Note: the PDK is modified. The flow below ran on ASAP7 with modified .lib files, in which the cells' delays, pin capacitances and power were randomly rescaled. The results are therefore not those of the original ASAP7. The other PDK files (.lef, .gds, wire RC) are unchanged.

**src/rtl/regfile_sequencer.sv**
```systemverilog
// rtl/regfile_sequencer.sv - multi-cycle register file control sequencer
// Sequences decode, register read, ALU/memory wait and writeback for one instruction at a time.
module regfile_sequencer #(
  parameter int TIMEOUT = 16,
  parameter int CNT_W   = 16
) (
  input  logic             clk,
  input  logic             rst,
  input  logic             instr_valid,
  input  logic [31:0]      instr,
  output logic             instr_ready,
  output logic [4:0]       rf_addr1,
  output logic [4:0]       rf_addr2,
  output logic [4:0]       rf_addr3,
  output logic [3:0]       rf_en,
  output logic             rf_enw,
  output logic             alu_start,
  input  logic             alu_done,
  input  logic             mem_ack,
  output logic             busy,
  output logic             err,
  output logic [CNT_W-1:0] retired
);

  localparam int TW = $clog2(TIMEOUT + 1);

  typedef enum logic [2:0] {
    IDLE,
    DECODE,
    READ,
    EXEC,
    WAIT,
    WB
  } state_t;

  state_t        state;
  state_t        state_nx;
  logic [20:0]   instr_q;
  logic [3:0]    cls_q;
  logic [TW-1:0] cnt;
  logic [3:0]    dec_cls;
  logic [4:0]    dec_dest;
  logic          done_in;
  logic          timed_out;
  logic          unused_bits;

  // Only opcode and register fields are kept; the immediate/funct bits are not needed here.
  assign unused_bits = ^instr[10:0];

  always_comb begin
    dec_cls  = 4'b0000;
    dec_dest = 5'd0;
    casez (instr_q[20:15])
      6'b000000: begin dec_cls = 4'b0001; dec_dest = instr_q[4:0];  end
      6'b001???: begin dec_cls = 4'b0010; dec_dest = instr_q[9:5];  end
      6'b100011: begin dec_cls = 4'b0100; dec_dest = instr_q[9:5];  end
      6'b101011: begin dec_cls = 4'b1000; dec_dest = 5'd0;          end
      default:   begin dec_cls = 4'b0000; dec_dest = 5'd0;          end
    endcase
  end

  // Memory classes complete on mem_ack, ALU classes on alu_done; the other input is ignored.
  assign done_in   = (cls_q[2] | cls_q[3]) ? mem_ack : alu_done;
  assign timed_out = (cnt == TW'(TIMEOUT - 1));

  always_ff @(posedge clk) begin
    if (rst) begin
      state <= IDLE;
    end else begin
      state <= state_nx;
    end
  end

  always_comb begin
    state_nx    = state;
    instr_ready = 1'b0;
    busy        = 1'b1;
    alu_start   = 1'b0;
    rf_enw      = 1'b0;
    rf_en       = 4'b0000;
    case (state)
      IDLE: begin
        instr_ready = 1'b1;
        busy        = 1'b0;
        if (instr_valid) state_nx = DECODE;
      end
      DECODE: state_nx = (dec_cls == 4'b0000) ? IDLE : READ;
      READ: begin
        rf_en    = cls_q;
        state_nx = EXEC;
      end
      EXEC: begin
        rf_en     = cls_q;
        alu_start = 1'b1;
        state_nx  = WAIT;
      end
      WAIT: begin
        rf_en = cls_q;
        if (done_in)        state_nx = cls_q[3] ? IDLE : WB;
        else if (timed_out) state_nx = IDLE;
      end
      WB: begin
        rf_en    = cls_q;
        rf_enw   = (rf_addr3 != 5'd0);
        state_nx = IDLE;
      end
      default: state_nx = IDLE;
    endcase
  end

  always_ff @(posedge clk) begin
    if (rst) begin
      instr_q  <= '0;
      cls_q    <= 4'b0000;
      rf_addr1 <= 5'd0;
      rf_addr2 <= 5'd0;
      rf_addr3 <= 5'd0;
      cnt      <= '0;
      err      <= 1'b0;
      retired  <= '0;
    end else begin
      case (state)
        IDLE: begin
          if (instr_valid) begin
            instr_q <= instr[31:11];
            err     <= 1'b0;
          end
        end
        DECODE: begin
          cls_q    <= dec_cls;
          rf_addr1 <= instr_q[14:10];
          rf_addr2 <= instr_q[9:5];
          rf_addr3 <= dec_dest;
          if (dec_cls == 4'b0000) err <= 1'b1;
        end
        EXEC: cnt <= '0;
        WAIT: begin
          if (done_in) begin
            if (cls_q[3]) retired <= retired + 1'b1;
          end else if (timed_out) begin
            err <= 1'b1;
          end else begin
            cnt <= cnt + 1'b1;
          end
        end
        WB: retired <= retired + 1'b1;
        default: ;
      endcase
    end
  end

endmodule

```
**config.mk**
```make
export PLATFORM = asap7
export DESIGN_NAME = regfile_sequencer
export DESIGN_NICKNAME = d
export VERILOG_FILES = /design/src/rtl/regfile_sequencer.sv
export SDC_FILE = /design/constraint.sdc
export NUM_CORES = 1
export LEC_CHECK = 0
export ABC_AREA = 0
export BUFFER_PORTS_ARGS = -buffer_cell BUFx2_ASAP7_75t_R
export CAP_MARGIN = 20
export CORE_UTILIZATION = 45
export CORNER = TC
export CTS_CLUSTER_SIZE = 14
export DETAILED_ROUTE_END_ITERATION = 8
export PLACE_DENSITY = 0.69
export SETUP_SLACK_MARGIN = 20.0
export SKIP_CTS_REPAIR_TIMING = 1
export SYNTH_ARGS = -nofsm -noshare
export SYNTH_HDL_FRONTEND = slang
export SYNTH_SLANG_ARGS = --single-unit
export TC_NLDM_LIB_FILES = /design/modified/asap7sc7p5t_AO_RVT_TT_nldm_211120.lib /design/modified/asap7sc7p5t_INVBUF_RVT_TT_nldm_220122.lib /design/modified/asap7sc7p5t_OA_RVT_TT_nldm_211120.lib /design/modified/asap7sc7p5t_SIMPLE_RVT_TT_nldm_211120.lib /design/modified/asap7sc7p5t_SEQ_RVT_TT_nldm_220123.lib
```
**constraint.sdc**
```tcl
# times in ps, capacitances in fF
create_clock -name clk -period 510 [get_ports clk]
set_input_delay 25.5 -clock clk [delete_from_list [all_inputs] [get_ports clk]]
set_output_delay 25.5 -clock clk [all_outputs]
set_load 5 [all_outputs]
```
**asap7_excerpts/config.mk**
```make
# From asap7/config.mk (excerpt)
# The design's config.mk overrides what is set with ?=.
export DONT_USE_CELLS          = *x1p*_ASAP7* *xp*_ASAP7*
export DONT_USE_CELLS          += SDF* ICG*
export IO_PLACER_H             ?= M4
export IO_PLACER_V             ?= M5
export MIN_ROUTING_LAYER       ?= M2
export MIN_CLK_ROUTING_LAYER   ?= M4
export MAX_ROUTING_LAYER       ?= M7
```
**asap7_excerpts/tech.lef**
```lef
# From asap7/lef/asap7_tech_1x_201209.lef (excerpt)
LAYER M1
  TYPE ROUTING ;
  DIRECTION VERTICAL ;
  PITCH 0.036 ;
  WIDTH 0.018 ;
END M1
LAYER M2
  TYPE ROUTING ;
  DIRECTION HORIZONTAL ;
  WIDTH 0.018 ;
  PITCH 0.045 0.036 ;
END M2
LAYER M3
  TYPE ROUTING ;
  DIRECTION VERTICAL ;
  PITCH 0.036 ;
  WIDTH 0.018 ;
END M3
LAYER M4
  TYPE ROUTING ;
  DIRECTION HORIZONTAL ;
  PITCH 0.048 ;
  WIDTH 0.024 ;
END M4
LAYER M5
  TYPE ROUTING ;
  DIRECTION VERTICAL ;
  PITCH 0.048 ;
  WIDTH 0.024 ;
END M5
LAYER M6
  TYPE ROUTING ;
  DIRECTION HORIZONTAL ;
  PITCH 0.064 ;
  WIDTH 0.032 ;
END M6
LAYER M7
  TYPE ROUTING ;
  DIRECTION VERTICAL ;
  PITCH 0.064 ;
  WIDTH 0.032 ;
  TYPE ROUTING ;
  DIRECTION VERTICAL ;
END M7
# From asap7/lef/asap7sc7p5t_28_R_1x_220121a.lef (excerpt)
SITE asap7sc7p5t
  CLASS CORE ;
  SIZE 0.054 BY 0.270 ;
END asap7sc7p5t
```
**asap7_excerpts/setRC.tcl**
```tcl
# From asap7/setRC.tcl (excerpt)
# kohm/um and fF/um, for estimates until the routed wires are extracted.
set_layer_rc -layer M2 -resistance 4.62311E-02 -capacitance 1.84542E-01
set_layer_rc -layer M3 -resistance 3.63251E-02 -capacitance 1.53955E-01
set_layer_rc -layer M4 -resistance 2.03083E-02 -capacitance 1.89434E-01
set_layer_rc -layer M5 -resistance 1.93005E-02 -capacitance 1.71593E-01
set_layer_rc -layer M6 -resistance 1.18619E-02 -capacitance 1.76146E-01
set_layer_rc -layer M7 -resistance 1.25311E-02 -capacitance 1.47030E-01
set_wire_rc -signal -resistance 3.23151E-02 -capacitance 1.73323E-01
set_wire_rc -clock -resistance 5.13971E-02 -capacitance 1.44549E-01
```
**asap7_excerpts/modified/cells.lib**
```liberty
/* modified .lib: these are not the original PDK's values */
/* Excerpt of the modified library that the flow read. It holds, for a selection of cell families,
   the type with the most instances after synthesis of run 1. It also covers part of the worst setup
   path after layout of run 1. Some of that path's arcs have their delay table, with only the index
   points near the path's slews and loads. Further tables are examples, with their first few index
   points only. Units and nominal conditions, the same in each file, are given once. Everything else
   is left out. */
/* /design/modified/asap7sc7p5t_AO_RVT_TT_nldm_211120.lib (modified) */
library (asap7sc7p5t_AO_RVT_TT_nldm_211120) {
  delay_model : table_lookup;
  capacitive_load_unit (1,ff);
  leakage_power_unit : "1pW";
  time_unit : "1ps";
  voltage_unit : "1V";
  input_threshold_pct_fall : 50;
  input_threshold_pct_rise : 50;
  nom_voltage : 0.7;
  output_threshold_pct_fall : 50;
  output_threshold_pct_rise : 50;
  slew_lower_threshold_pct_fall : 10;
  slew_lower_threshold_pct_rise : 10;
  slew_upper_threshold_pct_fall : 90;
  slew_upper_threshold_pct_rise : 90;
  lu_table_template (delay_template_7x7_x1) {
    variable_1 : input_net_transition;
    variable_2 : total_output_net_capacitance;
  }
  cell (AOI21x1_ASAP7_75t_R) {
    area : 0.11664;
    leakage_power () {
      value : 156.16;
    }
    pin (Y) {
      direction : output;
      function : "(!A1 * !B) + (!A2 * !B)";
      timing () {
        related_pin : "A1";
        timing_sense : negative_unate;
        timing_type : combinational;
        cell_rise (delay_template_7x7_x1) {
          index_1 ("5, 10");
          index_2 ("0.36, 0.72");
          values ( \
            "11.1846, 13.2763", \
            "12.8918, 14.9637" \
          );
        }
      }
    }
    pin (A1) {
      direction : input;
      capacitance : 1.40178;
      rise_capacitance : 1.38453;
      fall_capacitance : 1.40178;
    }
    pin (A2) {
      direction : input;
      capacitance : 1.21374;
      rise_capacitance : 1.21374;
      fall_capacitance : 1.21271;
    }
    pin (B) {
      direction : input;
      capacitance : 1.42931;
      rise_capacitance : 1.42931;
      fall_capacitance : 1.42682;
    }
  }
}
/* /design/modified/asap7sc7p5t_INVBUF_RVT_TT_nldm_220122.lib (modified) */
library (asap7sc7p5t_INVBUF_RVT_TT_nldm_211120) {
  lu_table_template (delay_template_7x7_x1) {
    variable_1 : input_net_transition;
    variable_2 : total_output_net_capacitance;
  }
  cell (BUFx2_ASAP7_75t_R) {
    area : 0.0729;
    leakage_power () {
      value : 263.302;
    }
    pin (Y) {
      direction : output;
      function : "A";
    }
    pin (A) {
      direction : input;
      capacitance : 0.705248;
      rise_capacitance : 0.705248;
      fall_capacitance : 0.705184;
    }
  }
  cell (BUFx3_ASAP7_75t_R) {
    area : 0.08748;
    pin (Y) {
      direction : output;
      function : "A";
      timing () {
        related_pin : "A";
        timing_sense : positive_unate;
        timing_type : combinational;
        cell_rise (delay_template_7x7_x1) {
          index_1 ("20, 40");
          index_2 ("2.88, 5.76");
          values ( \
            "45.7689, 54.1916", \
            "56.4187, 64.9823" \
          );
        }
      }
    }
    pin (A) {
      direction : input;
      capacitance : 0.831059;
      rise_capacitance : 0.831059;
      fall_capacitance : 0.831027;
    }
  }
  cell (INVx1_ASAP7_75t_R) {
    area : 0.04374;
    leakage_power () {
      value : 68.0412;
    }
    pin (Y) {
      direction : output;
      function : "!A";
      timing () {
        related_pin : "A";
        timing_sense : negative_unate;
        timing_type : combinational;
        cell_rise (delay_template_7x7_x1) {
          index_1 ("20, 40, 80");
          index_2 ("0.72, 1.44, 2.88");
          values ( \
            "14.7234, 19.3911, 26.879", \
            "19.9262, 26.2872, 35.8598", \
            "26.7764, 35.7166, 49.2007" \
          );
        }
      }
    }
    pin (A) {
      direction : input;
      capacitance : 0.756312;
      rise_capacitance : 0.756312;
      fall_capacitance : 0.755969;
    }
  }
  cell (INVx3_ASAP7_75t_R) {
    area : 0.0729;
    pin (Y) {
      direction : output;
      function : "!A";
      timing () {
        related_pin : "A";
        timing_sense : negative_unate;
        timing_type : combinational;
        cell_rise (delay_template_7x7_x1) {
          index_1 ("40, 80");
          index_2 ("5.76, 11.52");
          values ( \
            "29.4696, 41.0225", \
            "40.0176, 56.0662" \
          );
        }
      }
    }
    pin (A) {
      direction : input;
      capacitance : 2.15557;
      rise_capacitance : 2.1542;
      fall_capacitance : 2.15557;
    }
  }
}
/* /design/modified/asap7sc7p5t_OA_RVT_TT_nldm_211120.lib (modified) */
library (asap7sc7p5t_OA_RVT_TT_nldm_211120) {
  lu_table_template (delay_template_7x7_x1) {
    variable_1 : input_net_transition;
    variable_2 : total_output_net_capacitance;
  }
  power_lut_template (power_template_7x7_x1) {
    variable_1 : input_transition_time;
    variable_2 : total_output_net_capacitance;
  }
  cell (OA211x2_ASAP7_75t_R) {
    area : 0.11664;
    leakage_power () {
      value : 286.787;
    }
    pin (Y) {
      direction : output;
      function : "(A1 * B * C) + (A2 * B * C)";
      timing () {
        related_pin : "A1";
        timing_sense : positive_unate;
        timing_type : combinational;
        cell_rise (delay_template_7x7_x1) {
          index_1 ("5, 10, 20");
          index_2 ("1.44, 2.88, 5.76");
          values ( \
            "33.864, 39.2532, 48.2512", \
            "35.6777, 41.0738, 50.0611", \
            "39.6618, 45.0384, 53.9991" \
          );
        }
      }
      internal_power () {
        related_pin : "C";
        when : "(!A1 * A2 * B)";
        rise_power (power_template_7x7_x1) {
          index_1 ("5, 10");
          index_2 ("1.44, 2.88, 5.76");
          values ( \
            "0.14961, 0.154524, 0.160803", \
            "0.148043, 0.153068, 0.159778" \
          );
        }
      }
    }
    pin (A1) {
      direction : input;
      capacitance : 0.527139;
      rise_capacitance : 0.521773;
      fall_capacitance : 0.527139;
    }
    pin (A2) {
      direction : input;
      capacitance : 0.558261;
      rise_capacitance : 0.557983;
      fall_capacitance : 0.558261;
    }
    pin (B) {
      direction : input;
      capacitance : 0.425317;
      rise_capacitance : 0.425317;
      fall_capacitance : 0.418553;
    }
    pin (C) {
      direction : input;
      capacitance : 0.43681;
      rise_capacitance : 0.43681;
      fall_capacitance : 0.427524;
    }
  }
}
/* /design/modified/asap7sc7p5t_SIMPLE_RVT_TT_nldm_211120.lib (modified) */
library (asap7sc7p5t_SIMPLE_RVT_TT_nldm_211120) {
  lu_table_template (delay_template_7x7_x1) {
    variable_1 : input_net_transition;
    variable_2 : total_output_net_capacitance;
  }
  power_lut_template (power_template_7x7_x1) {
    variable_1 : input_transition_time;
    variable_2 : total_output_net_capacitance;
  }
  cell (AND3x1_ASAP7_75t_R) {
    area : 0.08748;
    leakage_power () {
      value : 134.011;
    }
    pin (Y) {
      direction : output;
      function : "(A * B * C)";
      timing () {
        related_pin : "A";
        timing_sense : positive_unate;
        timing_type : combinational;
        cell_rise (delay_template_7x7_x1) {
          index_1 ("5, 10, 20");
          index_2 ("0.72, 1.44");
          values ( \
            "35.2642, 41.3538", \
            "37.3504, 43.5162", \
            "41.9648, 47.9534" \
          );
        }
      }
    }
    pin (A) {
      direction : input;
      capacitance : 0.766682;
      rise_capacitance : 0.765833;
      fall_capacitance : 0.766682;
    }
    pin (B) {
      direction : input;
      capacitance : 0.71892;
      rise_capacitance : 0.71892;
      fall_capacitance : 0.703431;
    }
    pin (C) {
      direction : input;
      capacitance : 0.717977;
      rise_capacitance : 0.717977;
      fall_capacitance : 0.70106;
    }
  }
  cell (NAND2x1_ASAP7_75t_R) {
    area : 0.08748;
    leakage_power () {
      value : 115.869;
    }
    pin (Y) {
      direction : output;
      function : "(!A) + (!B)";
      internal_power () {
        related_pin : "B";
        rise_power (power_template_7x7_x1) {
          index_1 ("5, 10");
          index_2 ("0.72, 1.44");
          values ( \
            "0.12991, 0.135077", \
            "0.124799, 0.128848" \
          );
        }
      }
    }
    pin (A) {
      direction : input;
      capacitance : 0.940674;
      rise_capacitance : 0.940674;
      fall_capacitance : 0.906272;
    }
    pin (B) {
      direction : input;
      capacitance : 0.940814;
      rise_capacitance : 0.939401;
      fall_capacitance : 0.940814;
    }
  }
  cell (NAND2x2_ASAP7_75t_R) {
    area : 0.1458;
    pin (Y) {
      direction : output;
      function : "(!A) + (!B)";
      timing () {
        related_pin : "A";
        timing_sense : negative_unate;
        timing_type : combinational;
        cell_fall (delay_template_7x7_x1) {
          index_1 ("40, 80");
          index_2 ("2.88, 5.76, 11.52");
          values ( \
            "29.9369, 39.709, 56.6439", \
            "37.5546, 50.0569, 70.4178" \
          );
        }
      }
    }
    pin (A) {
      direction : input;
      capacitance : 1.82595;
      rise_capacitance : 1.82595;
      fall_capacitance : 1.75516;
    }
    pin (B) {
      direction : input;
      capacitance : 1.93754;
      rise_capacitance : 1.93623;
      fall_capacitance : 1.93754;
    }
  }
  cell (NOR2x1_ASAP7_75t_R) {
    area : 0.08748;
    leakage_power () {
      value : 113.247;
    }
    pin (Y) {
      direction : output;
      function : "(!A * !B)";
      timing () {
        related_pin : "A";
        timing_sense : negative_unate;
        timing_type : combinational;
        cell_rise (delay_template_7x7_x1) {
          index_1 ("5, 10");
          index_2 ("0.72, 1.44, 2.88");
          values ( \
            "11.1104, 14.469, 21.0856", \
            "12.9104, 16.2955, 22.9465" \
          );
        }
      }
    }
    pin (A) {
      direction : input;
      capacitance : 1.19162;
      rise_capacitance : 1.14685;
      fall_capacitance : 1.19162;
    }
    pin (B) {
      direction : input;
      capacitance : 1.21044;
      rise_capacitance : 1.21044;
      fall_capacitance : 1.2075;
    }
  }
  cell (OR3x1_ASAP7_75t_R) {
    area : 0.08748;
    leakage_power () {
      value : 131.386;
    }
    pin (Y) {
      direction : output;
      function : "(A) + (B) + (C)";
      timing () {
        related_pin : "B";
        timing_sense : positive_unate;
        timing_type : combinational;
        cell_fall (delay_template_7x7_x1) {
          index_1 ("20, 40, 80, 160");
          index_2 ("0.72, 1.44");
          values ( \
            "50.7844, 56.6672", \
            "58.1321, 64.0866", \
            "69.1934, 75.4518", \
            "85.616, 92.3074" \
          );
        }
      }
    }
    pin (A) {
      direction : input;
      capacitance : 0.603339;
      rise_capacitance : 0.603339;
      fall_capacitance : 0.6012;
    }
    pin (B) {
      direction : input;
      capacitance : 0.564123;
      rise_capacitance : 0.552578;
      fall_capacitance : 0.564123;
    }
    pin (C) {
      direction : input;
      capacitance : 0.564415;
      rise_capacitance : 0.551792;
      fall_capacitance : 0.564415;
    }
  }
  cell (XNOR2x2_ASAP7_75t_R) {
    area : 0.16038;
    leakage_power () {
      value : 482.535;
    }
    pin (Y) {
      direction : output;
      function : "(A * B) + (!A * !B)";
      timing () {
        related_pin : "A";
        timing_sense : positive_unate;
        timing_type : combinational;
        when : "B";
        cell_rise (delay_template_7x7_x1) {
          index_1 ("5, 10");
          index_2 ("1.44, 2.88, 5.76");
          values ( \
            "30.8349, 36.0387, 44.9753", \
            "32.4606, 37.6638, 46.6022" \
          );
        }
      }
    }
    pin (A) {
      direction : input;
      capacitance : 1.13801;
      rise_capacitance : 1.13302;
      fall_capacitance : 1.13801;
    }
    pin (B) {
      direction : input;
      capacitance : 1.10021;
      rise_capacitance : 1.10021;
      fall_capacitance : 0.977851;
    }
  }
}
/* /design/modified/asap7sc7p5t_SEQ_RVT_TT_nldm_220123.lib (modified) */
library (asap7sc7p5t_SEQ_RVT_TT_nldm_220123) {
  lu_table_template (delay_template_7x7) {
    variable_1 : input_net_transition;
    variable_2 : total_output_net_capacitance;
  }
  power_lut_template (passive_power_template_7x1) {
    variable_1 : input_transition_time;
  }
  cell (DFFHQNx1_ASAP7_75t_R) {
    area : 0.2916;
    leakage_power () {
      value : 507.719;
    }
    pin (QN) {
      direction : output;
      function : "IQN";
    }
    pin (CLK) {
      direction : input;
      capacitance : 0.650388;
      rise_capacitance : 0.65002;
      fall_capacitance : 0.650388;
      internal_power () {
        when : "(!D * !QN)";
        fall_power (passive_power_template_7x1) {
          index_1 ("5, 10, 20");
          values ( \
            "0.522192, 0.519069, 0.5137" \
          );
        }
      }
    }
    pin (D) {
      direction : input;
      capacitance : 0.765586;
      rise_capacitance : 0.765586;
      fall_capacitance : 0.761317;
    }
    ff (IQN,IQNN) {
      clocked_on : "CLK";
      next_state : "!D";
    }
  }
  cell (DFFHQNx2_ASAP7_75t_R) {
    area : 0.30618;
    pin (QN) {
      direction : output;
      function : "IQN";
      timing () {
        related_pin : "CLK";
        timing_sense : non_unate;
        timing_type : rising_edge;
        cell_fall (delay_template_7x7) {
          index_1 ("40, 80, 160, 320");
          index_2 ("2.88, 5.76, 11.52");
          values ( \
            "117.937, 132.972, 154.944", \
            "130.442, 145.478, 167.458", \
            "147.077, 162.101, 184.078", \
            "169.334, 184.355, 206.336" \
          );
        }
      }
    }
    pin (CLK) {
      direction : input;
      capacitance : 0.650557;
      rise_capacitance : 0.650557;
      fall_capacitance : 0.650087;
    }
    pin (D) {
      direction : input;
      capacitance : 0.76587;
      rise_capacitance : 0.76587;
      fall_capacitance : 0.761547;
    }
    ff (IQN,IQNN) {
      clocked_on : "CLK";
      next_state : "!D";
    }
  }
}
```
(results with the modified .lib)
The excerpt's cells in the synthesized netlist of run 1
cells by type
  cell type                      number  total area (µm²)
  DFFHQNx1                       65      18.954
  INVx1                          47      2.056
  NAND2x1                        38      3.324
  OA211x2                        35      4.082
  OR3x1                          18      1.575
  AND3x1                         15      1.312
  NOR2x1                         12      1.050
  BUFx2                          11      0.802
  AOI21x1                        8       0.933
  XNOR2x2                        5       0.802
  BUFx3                          4       0.350
  NAND2x2                        2       0.292
  types not in the excerpt (24)  71      8.194
  all cells                      331     43.725

Worst setup path after layout of run 1, arc by arc
With extracted wires. A load is pins plus wire; the timer also models wire resistance, so a delay can differ from the table's value at that load.

start of the path
  path type = reg-to-output
  launch clock arrival = 159.3 ps

arcs
  cell type  pins       edges         wire delay to the input (ps)  slew at the input (ps)  fanout  load capacitance (fF)  cell delay (ps)
  DFFHQNx2   CLK to QN  rise to fall  0.0                           95.6                    5       6.91                   152.7
  INVx3      A to Y     fall to rise  1.2                           73.4                    5       5.97                   38.6
  NAND2x2    A to Y     rise to fall  0.7                           45.9                    3       3.48                   33.0
  OR3x1      B to Y     fall to fall  0.5                           52.3                    1       1.21                   65.6
  INVx1      A to Y     fall to rise  0.2                           26.4                    1       1.18                   19.7
  BUFx3      A to Y     rise to rise  0.1                           22.3                    1       5.58                   54.4

at the end point
  arrival time = 526.9 ps
  data required time = 484.5 ps
  slack = -42.4 ps

(results with the modified .lib)
==> results.tsv, run 1 <==
stage	metric	value	unit
status	outcome	finished, violations left	
status	violated checks	negative setup slack	
place	pre-CTS setup slack	23.9	ps
synthesis	Synth Instances	331	
layout	non-filler cells, final	564	
layout	commonest non-fill, non-tap cell in the layout	BUFx2	
critical_path	reg2reg start	state[1]	
critical_path	Worst Path Max Fanout	5	
layout	share of layout cells above drive strength 1	0.543	
power_and_ir_drop	P per Cell Area	6090	nW/um^2
place	gpl congestion	0.534	
critical_path	worst-path cell chain	INVx3 -> NAND2x2 -> OR3x1 -> INVx1 -> BUFx3	
synthesis	Post-Synthesis Cell Area	43.7	sq um
timing	Setup WS post-layout	-42.4	ps
place	area of placed instances	50.2	sq um
power_and_ir_drop	sw frac	0.365	
power_and_ir_drop	Leakage	0.109	uW
route	Routed WL	908	um
timing	Final period util	1.08	
route	vias per inst	6.26	
cts	H-tree levels	3	
layout	Finished Core Util	0.630	
place	Detail Placement HPWL	585	um
synthesis	sequential area share after synthesis	0.433	
critical_path	Worst path slowest cell	DFFHQNx2	
timing	Slew Limit Headroom	0.257	
cts	CTS Root Cell	BUFx2	
critical_path	Critical Path AT	527	ps
grt	largest net degree at the start of global routing	57	
cts	Reg clk slew, reported paths	101	ps
grt	grt ovf	0	
grt	GRT Total Usage	0.0715	
power_and_ir_drop	clock power share	0.349	
critical_path	CP peak stage delay	153	ps
route	Iteration-0 DRC Markers	51	
critical_path	crit start category	register	
layout	Final Cell Area	60.2	sq um
power_and_ir_drop	Switching Power	134	uW
power_and_ir_drop	worst vdd ir	1.85	mV
synthesis	Async SR Flop Fraction	0	
floorplan	Die Ht	11.9	um
hold_path	WHS Endpoint	instr_q[11]	
route	first-pass detailed-route iteration total	4	
cts	number of buffers created by CTS	9	
critical_path	Setup crit end kind	primary output	
route	drt drc	0	
flow_run	max-cap check violation count	0	
synthesis	yosys warns	1	
layout	# diodes	0	
layout	Fillers	487	
timing	fmax	1810	MHz
synthesis	synthesized flop and latch total	65	
timing	Final Max Slew Viols	0	
synthesis	syn_area_per_cell	0.132	sq um
timing	endpoints failing setup	5	
floorplan	Die ar.	141	sq um
hold_path	HP Class	in -> reg	
critical_path	Crit path required time	485	ps
synthesis	syn_nets	368	
floorplan	floorplan row count	36	
route	DR WL/cell	1.61	um
cts	Worst-Skew Late Latency	162	ps
timing	WHS	7.73	ps
layout	P&R area growth vs syn	37.6	%
route	via count	3531	
layout	Final #Nets	524	
hold_path	min-delay src	instr[22]	
power_and_ir_drop	Logic pwr share	0.211	
floorplan	initial core utilization	0.458	
floorplan	total core area	95.5	sq um
critical_path	crit path kind	reg -> out	
power_and_ir_drop	Seq pwr share	0.440	
floorplan	Die X	11.9	um
critical_path	RR Endpoint	retired[15]	
critical_path	FF-to-FF setup slack	-14	ps
place	I/O Buffers	65	
critical_path	R2R depth	6	
floorplan	Ports	77	
grt	first-pass GRT wire length	1.30	mm
cts	CTS Buffer Depth	2	
timing	Min Clock Period, post-route	552	ps
cts	Sink Count	65	
timing	Fin. Hold Viols	0	
synthesis	synth unique cells	36	
route	Antenna Nets Post-Route	0	
timing	Worst Tran Pin Value	238	ps
layout	most frequent cells in the layout	138 x BUFx2, 62 x DFFHQNx1, 44 x INVx1, 35 x OA211x2, 30 x NAND2x1	
synthesis	ys flop type	DFFHQNx1	
timing	RSZ-0062 raised after global routing	true	
hold_path	Hold Path Depth	5	
grt	vias in the first global route	2954	
place	placed insts	462	
timing	Fin Clk Skew	18.0	ps
cts	CTS tree	built	
power_and_ir_drop	Int Pwr	233	uW
## worst max-delay path: cells and delay by family (launching register included)
family,cells,cell delay (ps)
DFF,1,153
and+or+nand+nor,2,99
buffers and inverters,3,113
## Yosys cell counts, types with 2 or more instances
master / number / area [sq um]
AOI21x1: 8 / 0.933
AND4x1: 2 / 0.204
INVx1: 47 / 2.06
BUFx3: 4 / 0.350
AO21x1: 6 / 0.525
AO221x1: 2 / 0.292
DFFHQNx1: 65 / 19.0
OA211x2: 35 / 4.08
OA21x2: 7 / 0.714
XNOR2x2: 5 / 0.802
BUFx2: 11 / 0.802
OR4x1: 7 / 0.714
NOR2x1: 12 / 1.05
AND2x2: 7 / 0.612
OA22x2: 5 / 0.729
OR2x2: 5 / 0.437
NAND2x2: 2 / 0.292
AND3x1: 15 / 1.31
AOI211x1: 2 / 0.350
NAND2x1: 38 / 3.32
OAI21x1: 11 / 1.28
OR3x1: 18 / 1.57
AO32x1: 2 / 0.233
OR5x1: 3 / 0.350
## power groups by stage
stage | clock network (uW) | logic [uW] | registers, uW
global placement | 0 | 61.3 | 166
global route | 133 | 80.9 | 162
detailed placement | 0 | 61.6 | 166
CTS | 128 | 61.9 | 161
finish | 128 | 77.2 | 161
floorplan | 0 | 52.0 | 164
## cells by family (layout without fill, tap and decap cells)
group	Yosys count	after routing	share of synthesized area
buf+inv	65	226	0.0807
simple gates	113	113	0.239
compound gates	81	81	0.221
flops	65	65	0.433
xor+xnor	7	7	0.0260
## sequential cells by signal, summed over array words and instances, names as in the netlist
register	flops
rf_addr3	5
rf_addr2	5
err	1
cls_q	4
cnt	5
rf_addr1	5
state	3
retired	16
instr_q	21
## worst max path at each step
stage | from | to | slack (ps) | cells past startpoint
after global placement | retired[2] | retired[12] | 30 | 5
after floorplan | retired[0] | retired[12] | 29 | 5
final | state[2] | rf_enw | -42 | 5
after global routing | state[2] | rf_enw | -61 | 5
after detailed placement | retired[2] | retired[12] | 24 | 5
after CTS | state[0] | alu_start | -112 | 4
## through the flow
step	power [uW]	TNS, ps
floorplan	216	0
global route	376	-243
finish	366	-124
detailed placement	227	0
global placement	227	0
CTS	351	-325
## per-layer routing
layer  track usage  vias up  wire length, um
M7               0        -                0
M1               -     1442                -
M6               0        0                0
M4          0.0337       37               93
M2           0.163     1855              342
M3           0.131      197              441
M5          0.0256        0               31
## area by class of cell
cell class                 instances  area [sq um]  share of cell area
clock buffer                      11          1.53              0.0254
clock inverter                     5         0.452             0.00751
inverter                          48          2.19              0.0363
multi-input combinational        201          21.7               0.361
sequential                        65          19.0               0.316
tap                               72          2.10              0.0349
timing repair buffer             162          13.2               0.219
(Power assumes the default switching activity.)
==> inputs of run 2 (changes only) <==
- PLACE_DENSITY: 0.69 -> unset
- PLACE_DENSITY_LB_ADDON: unset -> 0.3
(results with the modified .lib)
==> results.tsv, run 2 (synthesized netlist as in run 1, its figures left out) <==
stage	metric	value	unit
power_and_ir_drop	Power, Total	365	uW
cts	CTS Root Cell	BUFx2	
critical_path	Setup crit end kind	primary output	
place	Detail Placement HPWL	581	um
critical_path	Worst Path Max Fanout	7	
critical_path	crit start category	register	
floorplan	Ports	77	
cts	Sink Count	65	
route	via count	3442	
layout	Final #Nets	522	
grt	grt peak-use layer	M2	
timing	Setup WS post-layout	-15.1	ps
timing	Slew Limit Headroom	0.270	
hold_path	min-delay src	instr_valid	
cts	CTS Buffer Depth	2	
power_and_ir_drop	worst vdd ir	2.29	mV
timing	endpoints failing setup	5	
cts	CTS tree	built	
timing	Final period util	1.03	
critical_path	crit path kind	reg -> out	
power_and_ir_drop	Leakage	0.108	uW
place	gpl congestion	0.544	
route	Antenna Nets Post-Route	0	
power_and_ir_drop	clock power share	0.339	
layout	Fillers	494	
timing	fmax	1900	MHz
layout	P&R area growth vs syn	38.4	%
floorplan	Die X	11.9	um
layout	commonest non-fill, non-tap cell in the layout	BUFx2	
critical_path	worst-path cell chain	BUFx6f -> OR3x1 -> INVx1 -> BUFx6f	
critical_path	Critical Path AT	500	ps
power_and_ir_drop	sw frac	0.354	
power_and_ir_drop	Logic pwr share	0.218	
grt	GRT Total Usage	0.0720	
flow_run	max-cap check violation count	0	
route	vias per inst	6.12	
grt	grt M4 use	0.0300	
layout	Most flops, register	instr_q	
floorplan	Die Ht	11.9	um
grt	GRT M2 Usage	0.163	
critical_path	most numerous cell on the critical path	BUFx6f	
timing	Fin Clk Skew	15.8	ps
cts	Worst-Skew Late Latency	156	ps
critical_path	CP peak stage delay	153	ps
route	DR WL/cell	1.59	um
grt	largest net degree at the start of global routing	57	
timing	Fin. Hold Viols	0	
power_and_ir_drop	Int Pwr	236	uW
layout	number of flip-flops in the largest register	21	
status	violated checks	negative setup slack	
critical_path	Crit path required time	485	ps
timing	Worst Tran Pin Value	234	ps
power_and_ir_drop	Seq pwr share	0.443	
floorplan	total core area	95.5	sq um
timing	Min Clock Period, post-route	525	ps
power_and_ir_drop	Switching Power	129	uW
cts	H-tree levels	3	
hold_path	HP Class	in -> reg	
grt	vias in the first global route	2887	
critical_path	reg2reg start	state[0]	
floorplan	floorplan row count	36	
grt	routing usage on M3	0.132	
layout	top flop regs	instr_q (21), retired (16)	
layout	most frequent cells in the layout	138 x BUFx2, 62 x DFFHQNx1, 44 x INVx1, 35 x OA211x2	
layout	Final Cell Area	60.5	sq um
timing	Final Max Slew Viols	0	
timing	RSZ-0062 raised after global routing	true	
floorplan	initial core utilization	0.458	
grt	first-pass GRT wire length	1.30	mm
power_and_ir_drop	P per Cell Area	6040	nW/um^2
cts	Reg clk slew, reported paths	88	ps
floorplan	Die ar.	141	sq um
route	first-pass detailed-route iteration total	4	
critical_path	CP startpoint	state[0]	
place	I/O Buffers	65	
critical_path	Worst path slowest cell	DFFHQNx2	
place	area of placed instances	50.3	sq um
route	Iteration-0 DRC Markers	123	
layout	# diodes	0	
grt	grt ovf	0	
route	Routed WL	895	um
route	drt drc	0	
cts	number of buffers created by CTS	9	
status	outcome	finished, violations left	
timing	WHS	12.3	ps
layout	share of layout cells above drive strength 1	0.561	
run 2: cell types whose count changed in the layout (fill, tap and decap cells not counted), moves of 3 or more:
cell	previous run	this run
NAND2x1	30	20
BUFx3	20	17
INVx4	3	0
NAND2x2	10	20
run 2: area by class of cell:
type	count	area [sq um]	share of cell area
clock buffer	13	1.76	0.0291
clock inverter	3	0.219	0.00361
inverter	48	2.19	0.0361
multi-input combinational	201	22.3	0.369
sequential	65	19.0	0.314
tap	72	2.10	0.0347
timing repair buffer	160	12.9	0.214
run 2: critical path, delay by kind of cell, from the launching register on:
family / cells / cell delay (ps)
buffers and inverters: 3 / 141
and+or+nand+nor: 1 / 50
DFF: 1 / 152
run 2: worst paths after layout:
path / end / depth (start not counted) / slack [ps]
setup / recovery: rf_enw / 4 / -15
hold reg to reg: cls_q[1] / 1 / 105
setup reg to reg: retired[15] / 6 / -11
hold / removal: state[2] / 5 / 12
run 2: power groups by stage:
stage | clock (uW) | sequential, uW | combinational (uW)
6_report | 124 | 162 | 79.7
3_3_place_gp | 0 | 166 | 61.8
4_1_cts | 125 | 161 | 62.5
3_5_place_dp | 0 | 166 | 62.1
2_1_floorplan | 0 | 164 | 52.0
5_1_grt | 131 | 163 | 83.5
run 2: stage by stage:
| stage | util | setup WS (ps) | setup TNS [ps] | cells |
|---|---|---|---|---|
| final | 0.634 | -15.1 | -44.5 | 562 |
| after CTS | 0.547 | -87.9 | -283 | 477 |
| after floorplan | - | 28.7 | 0 | 331 |
| after global placement | 0.526 | 27.5 | 0 | 461 |
| after detailed placement | 0.526 | 20.1 | 0 | 461 |
| after global routing | 0.634 | -33.5 | -192 | 562 |
run 2: layer usage:
layer | part of all wire | wire length [um]
M2 | 0.39 | 346
M3 | 0.49 | 443
M4 | 0.082 | 73
M7 | 0 | 0
M5 | 0.035 | 31
M6 | 0 | 0
